==> config.mk <==
export PLATFORM = ihp-sg13g2
export DESIGN_NAME = serial_adder_ctrl
export DESIGN_NICKNAME = d
export VERILOG_FILES = /design/src/rtl/serial_adder_ctrl.sv
export SDC_FILE = /design/constraint.sdc
export NUM_CORES = 1
export LEC_CHECK = 0
export BUFFER_PORTS_ARGS = -buffer_cell sg13g2_buf_4
export CAP_MARGIN = 20
export CORE_MARGIN = 20
export CORE_UTILIZATION = 60
export CTS_BUF_LIST = sg13g2_buf_16
export DETAILED_ROUTE_END_ITERATION = 16
export PLACE_DENSITY_LB_ADDON = 0.08
export SLEW_MARGIN = 20
export SYNTH_ARGS = -nofsm -noshare
export SYNTH_HDL_FRONTEND = slang
export SYNTH_HIERARCHICAL = 1
export SYNTH_SLANG_ARGS = --single-unit
==> constraint.sdc <==
create_clock -name clk -period 2.61 [get_ports clk]
set_input_delay 0.1305 -clock clk [delete_from_list [all_inputs] [get_ports clk]]
set_output_delay 0.1305 -clock clk [all_outputs]
set_load 0.005 [all_outputs]
==> src/rtl/serial_adder_ctrl.sv <==
// serial_adder_ctrl: bit-serial WIDTH-bit adder built around one full_adder2.
// Operands are latched on an accepted start and consumed LSB first, one bit
// per clock. The sum, carry-out and overflow are registered on the final RUN
// edge, and done pulses for one cycle.
// Optional feature: define SERIAL_ADDER_OVF_EN to build the signed-overflow
// flag. Without it, ovf is tied to 0 and the port list is unchanged.

module full_adder2 (
  input  logic x,
  input  logic y,
  input  logic cin,
  output logic s,
  output logic cout
);
  // One-bit full adder.
  assign s    = x ^ y ^ cin;
  assign cout = (x & y) | (cin & (x ^ y));
endmodule

module serial_adder_ctrl #(
  parameter int WIDTH = 8
) (
  input  logic             clk,
  input  logic             reset,
  input  logic             start,
  input  logic [WIDTH-1:0] a,
  input  logic [WIDTH-1:0] b,
  input  logic             cin,
  output logic             busy,
  output logic             done,
  output logic [WIDTH-1:0] sum,
  output logic             cout,
  output logic             ovf
);
  localparam int CNT_W = $clog2(WIDTH);
  localparam logic [CNT_W-1:0] LAST_BIT = CNT_W'(WIDTH - 1);

  typedef enum logic [1:0] {
    S_IDLE = 2'd0,
    S_RUN  = 2'd1,
    S_DONE = 2'd2
  } state_t;

  state_t           state_reg;
  logic [WIDTH-1:0] a_sr_reg;
  logic [WIDTH-1:0] b_sr_reg;
  logic [WIDTH-1:0] s_sr_reg;
  logic             carry_reg;
  logic [CNT_W-1:0] cnt_reg;
  logic             busy_reg;
  logic             done_reg;
  logic [WIDTH-1:0] sum_reg;
  logic             cout_reg;
  logic             fa_s;
  logic             fa_cout;

  // The single shared adder cell, fed from the operand LSBs and the carry flop.
  full_adder2 u_fa (
    .x    (a_sr_reg[0]),
    .y    (b_sr_reg[0]),
    .cin  (carry_reg),
    .s    (fa_s),
    .cout (fa_cout)
  );

  // Sequencer: load on start, shift one bit per RUN edge, register results.
  always_ff @(posedge clk) begin
    if (reset) begin
      state_reg <= S_IDLE;
      a_sr_reg  <= '0;
      b_sr_reg  <= '0;
      s_sr_reg  <= '0;
      carry_reg <= 1'b0;
      cnt_reg   <= '0;
      busy_reg  <= 1'b0;
      done_reg  <= 1'b0;
      sum_reg   <= '0;
      cout_reg  <= 1'b0;
    end else begin
      case (state_reg)
        S_IDLE: begin
          done_reg <= 1'b0;
          if (start) begin
            a_sr_reg  <= a;
            b_sr_reg  <= b;
            carry_reg <= cin;
            cnt_reg   <= '0;
            busy_reg  <= 1'b1;
            state_reg <= S_RUN;
          end
        end
        S_RUN: begin
          a_sr_reg  <= a_sr_reg >> 1;
          b_sr_reg  <= b_sr_reg >> 1;
          s_sr_reg  <= {fa_s, s_sr_reg[WIDTH-1:1]};
          carry_reg <= fa_cout;
          if (cnt_reg == LAST_BIT) begin
            // Counter holds on the last bit so it never wraps mid-operation.
            sum_reg   <= {fa_s, s_sr_reg[WIDTH-1:1]};
            cout_reg  <= fa_cout;
            busy_reg  <= 1'b0;
            done_reg  <= 1'b1;
            state_reg <= S_DONE;
          end else begin
            cnt_reg <= cnt_reg + CNT_W'(1);
          end
        end
        S_DONE: begin
          done_reg  <= 1'b0;
          state_reg <= S_IDLE;
        end
        default: begin
          busy_reg  <= 1'b0;
          done_reg  <= 1'b0;
          state_reg <= S_IDLE;
        end
      endcase
    end
  end

`ifdef SERIAL_ADDER_OVF_EN
  logic ovf_reg;

  // During the last RUN cycle the carry flop holds the carry into the MSB,
  // so XOR with the MSB carry-out gives two's-complement overflow.
  always_ff @(posedge clk) begin
    if (reset) begin
      ovf_reg <= 1'b0;
    end else if (state_reg == S_RUN && cnt_reg == LAST_BIT) begin
      ovf_reg <= carry_reg ^ fa_cout;
    end
  end

  assign ovf = ovf_reg;
`else
  assign ovf = 1'b0;
`endif

  assign busy = busy_reg;
  assign done = done_reg;
  assign sum  = sum_reg;
  assign cout = cout_reg;

endmodule

## Word level (Yosys, flattened, before mapping)

Cells that the tools add are included.

- $add $sub $neg: 1
- Equal/unequal tests: 6
- Multiplexer cells: 15
- Bitwise logic cells: 7
- Reduce and logical (&&, ||, !) cells: 8

Operator list:

| operator | number |
|---|---|
| $pmux 8 s2 | 2 |
| $mux 8 | 2 |
| $mux 3 | 2 |
| $ne 2x2->1 const B | 3 |
| $pmux 3 s2 | 1 |
| $reduce_and 2->1 | 3 |
| $reduce_and 3->1 | 2 |
| $mux 2 | 2 |
| $pmux 2 s2 | 1 |
| $add 3x1->3 const B | 1 |
| $eq 3x3->1 const B | 1 |
| $mux 1 | 3 |
| $pmux 1 s3 | 1 |
| $and 1x1->1 | 2 |
| $eq 2x1->1 const B | 1 |
| $eq 2x2->1 const B | 1 |
| $logic_not 2->1 | 1 |
| $not 1->1 | 2 |
| $pmux 1 s2 | 1 |
| $reduce_bool 2->1 | 1 |
| $reduce_or 2->1 | 1 |
| $xor 1x1->1 | 2 |
| $or 1x1->1 | 1 |

- Register bits: 41
- Bits of input ports: 20
- Output and inout port bits: 12
- Logic and storage cells: 47

## Longest topological paths before layout

Gate-level depths: netlist of run 1.

- Depth in word-level cells: 4
- Depth in mapped cells: 6
- Gate-level depth less buffers: 5

## Modules after synthesis

The synthesis of run 1 kept the hierarchy.

By module, submodules not included:

| module | times used | cells an instance | area each (sq um) | seq. area each (sq um) |
|---|---|---|---|---|
| serial_adder_ctrl | 1 | 200 | 3,429.1 | 1,959.6 |
| full_adder2 | 1 | 5 | 52.6 | 0.0 |

## Least setup slack after synthesis of run 1

OpenSTA, ideal clock, no wires.

- Kind: reg2reg
- Start: register state_reg[0]
- End: register a_sr_reg[6]
- Setup time: 0.138 ns
- Arrival: 0.701 ns
- Required time: 2.472 ns
- Slack: 1.771 ns
- Cell stages (with the launch flop): 6
- Buffers on the path: 2
- Clock period less this slack: 0.839 ns
- Cells stage by stage: dfrbpq_1 buf_8 nor2b_2 buf_8 a21oi_1 a221oi_1

- Longest elaborated chain between the ends: 3
- Elaborated cells on any way between the ends: 6
- Those cells by class: eq/ne (2); mux (1); reduce/logical (3)

RTL lines:

| element | RTL line | RTL |
|---|---|---|
| start: declaration | 44 | `state_t state_reg;` |
| start signal: assignment | 69 | `state_reg <= S_IDLE;` |
| start signal: assignment | 89 | `state_reg <= S_RUN;` |
| start signal: assignment | 103 | `state_reg <= S_DONE;` |
| $eq 2x1->1 or $logic_not 2->1 (tied branches) | 80 | `case (state_reg)` |
| $reduce_bool 2->1 (no source line) or $ne 2x2->1 (tied branches) | - |  |
| $reduce_and 2->1 (no source line) | - |  |
| end signal: assignment | 93 | `a_sr_reg <= a_sr_reg >> 1;` |
| end: declaration | 45 | `logic [WIDTH-1:0] a_sr_reg;` |

Parallel ways exist; a longest one is shown, timed or not.
A chain may end at the register's enable or synchronous reset.

## Final worst setup path of run 1

- Start: register state_reg[0]
- End: register b_sr_reg[0]

- Longest elaborated chain between the ends: 3
- Elaborated cells on any way between the ends: 6
- Those cells by class: eq/ne (2); mux (1); reduce/logical (3)

RTL lines:

| element | RTL line | RTL |
|---|---|---|
| $eq 2x1->1 or $logic_not 2->1 (tied branches) | 80 |  |
| $reduce_bool 2->1 (no source line) or $ne 2x2->1 (tied branches) | - |  |
| $reduce_and 2->1 (no source line) | - |  |
| end signal: assignment | 94 | `b_sr_reg <= b_sr_reg >> 1;` |
| end: declaration | 46 | `logic [WIDTH-1:0] b_sr_reg;` |

Parallel ways exist; a longest one is shown, timed or not.

==> results.txt, run 1 <==
run status = finished, final reports clean
Slew headroom = 92.5%
sw power = 0.000249 W
clock transition at the registers of the reported paths = 0.02 ns
Clock Tree Buf Depth = 2
Clock Power Share = 41.8%
most frequently used flop master after synthesis = sg13g2_dfrbpq_1
Congestion Overflow GR = 0
Die Wd = 116 microns
total power density per cell area = 363 nW/um^2
clock buffer count from CTS = 9
pins over their fanout limit = 0
Final Slew Violations = 0
placer's final routability congestion estimate = 0.505
Switching Share = 15.1%
leakage power total = 90.9 nW
Clk Latency, worst-skew pair = 0.16 ns
distinct cell type count after synthesis = 25
via count of the first global-routing pass = 1,599
pin count of the biggest net entering global routing = 9
cell type with the largest total area after synthesis = sg13g2_dfrbpq_1
count of pins on the block boundary = 32
critical path's largest stage delay = 0.19 ns
Yosys Warn Count = 4
crit-path most repeated cell = sg13g2_buf_1
maximum achievable frequency = 0.805 GHz
sum of net half-perimeters after detailed placement = 4.28 mm
kind of critical path = reg2reg
number of tap cells inserted = 0
crit start category = flip-flop
slowest library cell on the worst path = sg13g2_buf_1
initial core utilization = 63.9%
GRT Overall Usage = 6.41%
DR WL Metal3 = 2.45 mm
CP Max Fanout = 8
floorplan die height = 116 microns
internal power consumption = 0.00140 W
number of antenna violations at the first check in global routing = 0
most numerous cell in the Yosys netlist = sg13g2_nand2_1
count of antenna-violating nets left after detailed routing = 0
total of cells resized after clock tree synthesis = 0
Layout Skew = 0.00257 ns
synthesized area = 3480 sq um
min setup slack post-route = 1.37 ns
wire per inst = 20.5 microns
wire length the detailed router placed on Metal2 = 3.25 mm
final layout net count = 308
Worst Hold Slack = 0.128 ns
antenna fix cells = 0
Std-Cell Core Area = 5450 sq um
count of routing violations after the opening detailed-route iteration = 62
root buf cell = sg13g2_buf_16
Hold Path Class = in2reg
std cell rows = 19
buffers plus inverters on the worst setup path = 3
dpl ws = 1.36 ns
register bit count reported by yosys = 40
maximum VDD drop = 1.91 mV
share of layout cells above drive strength 1 = 15.4%
family with the most delay on the worst path = buffers and inverters
critical path, cell by cell = buf_1, or2_2, nand2_2, buf_1, buf_1, a21oi_1, a221oi_1
Metal4 WL = 151 microns
required time worst endpoint = 2.63 ns
arrival time of data at the critical path endpoint = 1.26 ns
unrepaired setup endpoints after global routing = no
final setup fails = 0
sinks on the clock net = 40
global-route wire length before repair = 9.67 mm
vias per cell = 5.46
fin crit share = 47.6%
critical path endpoint category = flip-flop
post-route DRC violation count = 0
ranking of synthesized cells by instance count = 45 x sg13g2_nand2_1, 40 x sg13g2_dfrbpq_1, 34 x sg13g2_a21oi_1, 15 x sg13g2_inv_1, 14 x sg13g2_a221oi_1
routed vias = 1,562
Total Wirelength = 5.85 mm
CTS Hold Bufs = 0
count of port buffers added during placement = 30
time the worst path needs with I/O delays and setup = 1.24 ns
instance count of the mapped netlist = 205
number of buffers inserted by post-CTS setup repair = 0
sequential cell area fraction in the yosys report = 56.3%
total negative slack for setup checks = 0 ns
TritonCTS clock tree = done
total count of hold-check failures in the final report = 0
floorplan die area = 13,500 sq um
part of the total power dissipated in sequential elements = 53.0%
Gate power share = 5.2%
Maximum Capacitance Violations = 0
H-Tree Depth = 3
Detailed Routing Iterations Pass 1 = 4
Area Overhead vs Synth = 30.4%
Least-Margin Pin Slew = 0.189 ns
cell types with the largest area share after synthesis = sg13g2_dfrbpq_1 56%, sg13g2_nand2_1 9.4%, sg13g2_a21oi_1 8.9%
Post-Syn Area per Cell = 17.0 sq um
top-area cell type share of the netlist area = 56.3%
logic make-up after synthesis:
kind of cell	Yosys count	synth area share, %
AO/OA/AOI/OAI	54	16.4
multiplexers	1	0.521
AND/OR/NAND/NOR	76	17.5
flip-flops	40	56.3
other	2	0.417
XOR/XNOR	2	0.834
buffers and inverters	30	8.03
placed cells by master (no fill, tap or decap):
cell type        count
sg13g2_nor2_2        1
sg13g2_and3_1        1
sg13g2_buf_16        9
sg13g2_tielo         1
sg13g2_inv_1        15
sg13g2_o21ai_1       3
sg13g2_nand2b_1      5
sg13g2_a22oi_1       3
sg13g2_nand3b_1      2
sg13g2_nor2b_2       1
sg13g2_xnor2_1       2
sg13g2_nand2_2       2
sg13g2_a221oi_1     14
sg13g2_a21oi_1      34
sg13g2_or2_2         1
sg13g2_nand4_1       1
sg13g2_nand2_1      45
sg13g2_nor2_1       12
sg13g2_nand3_1       2
sg13g2_nor3_1        3
sg13g2_tiehi        40
sg13g2_mux2_1        1
sg13g2_buf_4        30
sg13g2_dfrbpq_1     40
sg13g2_buf_1        18
worst paths after layout:
| check | startpoint | end | slack (ns) | depth (start not counted) |
|---|---|---|---|---|
| setup / recovery | state_reg[0] | b_sr_reg[0] | 1.37 | 7 |
| hold / removal | reset | s_sr_reg[5] | 0.13 | 2 |
| setup reg to reg | state_reg[0] | b_sr_reg[0] | 1.37 | 7 |
| hold reg to reg | s_sr_reg[1] | sum[0] | 0.29 | 2 |
cell type report:
cell class	count	area, sq um
Multi-Input combinational cell	133	1230
Sequential cell	40	1960
Tie cell	41	298
Fill cell	207	905
Timing Repair Buffer	48	566
Inverter	15	81.6
Clock buffer	9	408
routing by layer:
layer / share of wire (%) / global-route usage [%]
Metal2: 56 / 17.4
Metal3: 42 / 9.24
Metal4: 2.6 / 0
Metal5: 0 / 0
through the flow:
stage,utilization (%),total power (W),cells,instance area (sq um)
4_1_cts,83.4,0.00166,286,4540
2_1_floorplan,-,0.000940,244,3760
5_1_grt,83.4,0.00169,286,4540
3_3_place_gp,75.9,0.000961,277,4130
6_report,83.4,0.00165,286,4540
3_5_place_dp,75.9,0.000963,277,4130
power groups by stage:
stage | Clock [W] | Sequential (W) | Combinational, W
6_report | 0.000689 | 0.000873 | 0.0000866
5_1_grt | 0.000718 | 0.000875 | 0.0000985
4_1_cts | 0.000696 | 0.000873 | 0.0000858
3_5_place_dp | 0 | 0.000879 | 0.0000845
3_3_place_gp | 0 | 0.000878 | 0.0000823
2_1_floorplan | 0 | 0.000876 | 0.0000649
Note: power is estimated with default switching activity, not from simulation.
==> run 2: changes to the inputs <==
CORE_UTILIZATION = 56   (was 60)
clock period = 1.21 ns   (was 2.61 ns; I/O delays follow)
==> run 2 against run 1 <==
Sequential power grew 120%. Sequential share of layout area is 0.38 points lower. Critical path depth fell by 3. First-iteration DRC count down 15%. Fmax rose by 16%. Critical path type unchanged. Largest power group unchanged. Critical endpoint is now a_sr_reg[2]. Register-to-register slack worse by 1.2 ns. Highest routed layer unchanged. Clock power rose by 120%. Worst setup slack lost 1.2 ns. Die area is 4.7% higher. Via count is 1.3% lower.
==> results.txt, run 2 (synthesis gave the netlist of run 1 again) <==
root buf cell = sg13g2_buf_16
Slew headroom = 92.3%
unrepaired setup endpoints after global routing = no
leakage power total = 120 nW
Post-Route Utilization = 77.5%
slowest library cell on the worst path = sg13g2_dfrbpq_1
maximum VDD drop = 7.23 mV
TritonCTS clock tree = done
Final Slew Violations = 0
GRT Overall Usage = 6.31%
std cell rows = 20
sum of net half-perimeters after detailed placement = 4.63 mm
via count of the first global-routing pass = 1,636
commonest cells after routing, fill and taps aside = 45 x sg13g2_nand2_1, 40 x sg13g2_dfrbpq_1, 40 x sg13g2_tiehi
CTS Hold Bufs = 0
final setup fails = 0
kind of critical path = reg2reg
Clock Power Share = 41.6%
critical path endpoint category = flip-flop
total negative slack for setup checks = 0 ns
count of antenna-violating nets left after detailed routing = 0
total count of hold-check failures in the final report = 0
time the worst path needs with I/O delays and setup = 1.07 ns
antenna fix cells = 0
critical path's largest stage delay = 0.23 ns
pin count of the biggest net entering global routing = 9
floorplan die area = 14,100 sq um
number of antenna violations at the first check in global routing = 0
clock transition at the registers of the reported paths = 0.02 ns
CP Max Fanout = 6
Clock Tree Buf Depth = 2
Die Wd = 119 microns
total power density per cell area = 778 nW/um^2
buffers plus inverters on the worst setup path = 1
Std-Cell Core Area = 5910 sq um
share of layout cells above drive strength 1 = 15.9%
pins over their fanout limit = 0
critical path, cell by cell = nor2b_2, buf_1, a21oi_1, a221oi_1
Total Wirelength = 6.04 mm
FF-to-FF setup slack = 0.14 ns
count of port buffers added during placement = 30
run status = finished, final reports clean
placer's final routability congestion estimate = 0.508
Area Overhead vs Synth = 31.6%
wire per inst = 20.9 microns
number of tap cells inserted = 0
final layout net count = 311
crit start category = flip-flop
floorplan die height = 119 microns
Switching Share = 15.2%
total of cells resized after clock tree synthesis = 0
Detailed Routing Iterations Pass 1 = 4
Least-Margin Pin Slew = 0.192 ns
count of routing violations after the opening detailed-route iteration = 53
H-Tree Depth = 3
sw power = 0.000541 W
vias per cell = 5.34
Layout Skew = 0.00141 ns
most frequent standard cell in the layout excluding fill and tap cells = sg13g2_nand2_1
global-route wire length before repair = 9.84 mm
required time worst endpoint = 1.21 ns
Maximum Capacitance Violations = 0
number of buffers inserted by post-CTS setup repair = 0
family with the most delay on the worst path = compound AO/OA/AOI/OAI gates
arrival time of data at the critical path endpoint = 1.07 ns
count of pins on the block boundary = 32
sinks on the clock net = 40
Congestion Overflow GR = 0
routed vias = 1,542
part of the total power dissipated in sequential elements = 52.9%
Gate power share = 5.5%
Hold Path Class = in2reg
clock buffer count from CTS = 9
maximum achievable frequency = 0.937 GHz
internal power consumption = 0.00303 W
Clk Latency, worst-skew pair = 0.16 ns
fin crit share = 88.2%
initial core utilization = 58.9%
post-route DRC violation count = 0
run 2: changes by cell type in the layout (fill, tap and decap cells not counted):
cell and delta:
sg13g2_buf_1 +1, sg13g2_buf_2 +1, sg13g2_buf_8 +1
run 2: area by class of cell:
type                    count  area (sq um)
clock buffers               9           408
fillers                   233          1330
flip-flops and latches     40          1960
tie cells                  41           298
multi-input cells         133          1230
inverters                  15          81.6
repair buffers             51           606
run 2: power groups by stage:
stage | clock [W] | combinational (W) | sequential, W
after floorplan | 0 | 0.000140 | 0.00189
after global placement | 0 | 0.000187 | 0.00190
after detailed placement | 0 | 0.000192 | 0.00190
after CTS | 0.00150 | 0.000194 | 0.00189
after global routing | 0.00155 | 0.000220 | 0.00189
final | 0.00149 | 0.000196 | 0.00189
run 2: worst paths after layout:
kind	from	to	cells past startpoint
worst max-delay path	state_reg[0]	a_sr_reg[2]	4
worst min-delay path	reset	carry_reg	2
worst max register to register	state_reg[0]	a_sr_reg[2]	4
worst min register to register	s_sr_reg[1]	sum[0]	2
run 2: metal layers:
metal | routed length [microns] | vias up | GRT usage, %
Metal1 | - | 858 | -
Metal2 | 3470 | 673 | 17.3
Metal3 | 2520 | 11 | 9.05
Metal4 | 44 | 0 | 0
Metal5 | 0 | - | 0
run 2: through the flow:
stage | power, W | worst slack [ns] | instances | instance area [sq um] | hold slack [ns]
6_report | 0.00357 | 0.142 | 289 | 4580 | 0.0646
5_1_grt | 0.00366 | 0.0904 | 289 | 4580 | 0.0638
4_1_cts | 0.00358 | 0.141 | 289 | 4580 | 0.0577
3_5_place_dp | 0.00209 | 0.160 | 280 | 4170 | 0.231
3_3_place_gp | 0.00208 | 0.255 | 280 | 4170 | 0.228
2_1_floorplan | 0.00203 | 0.371 | 244 | 3760 | 0.173
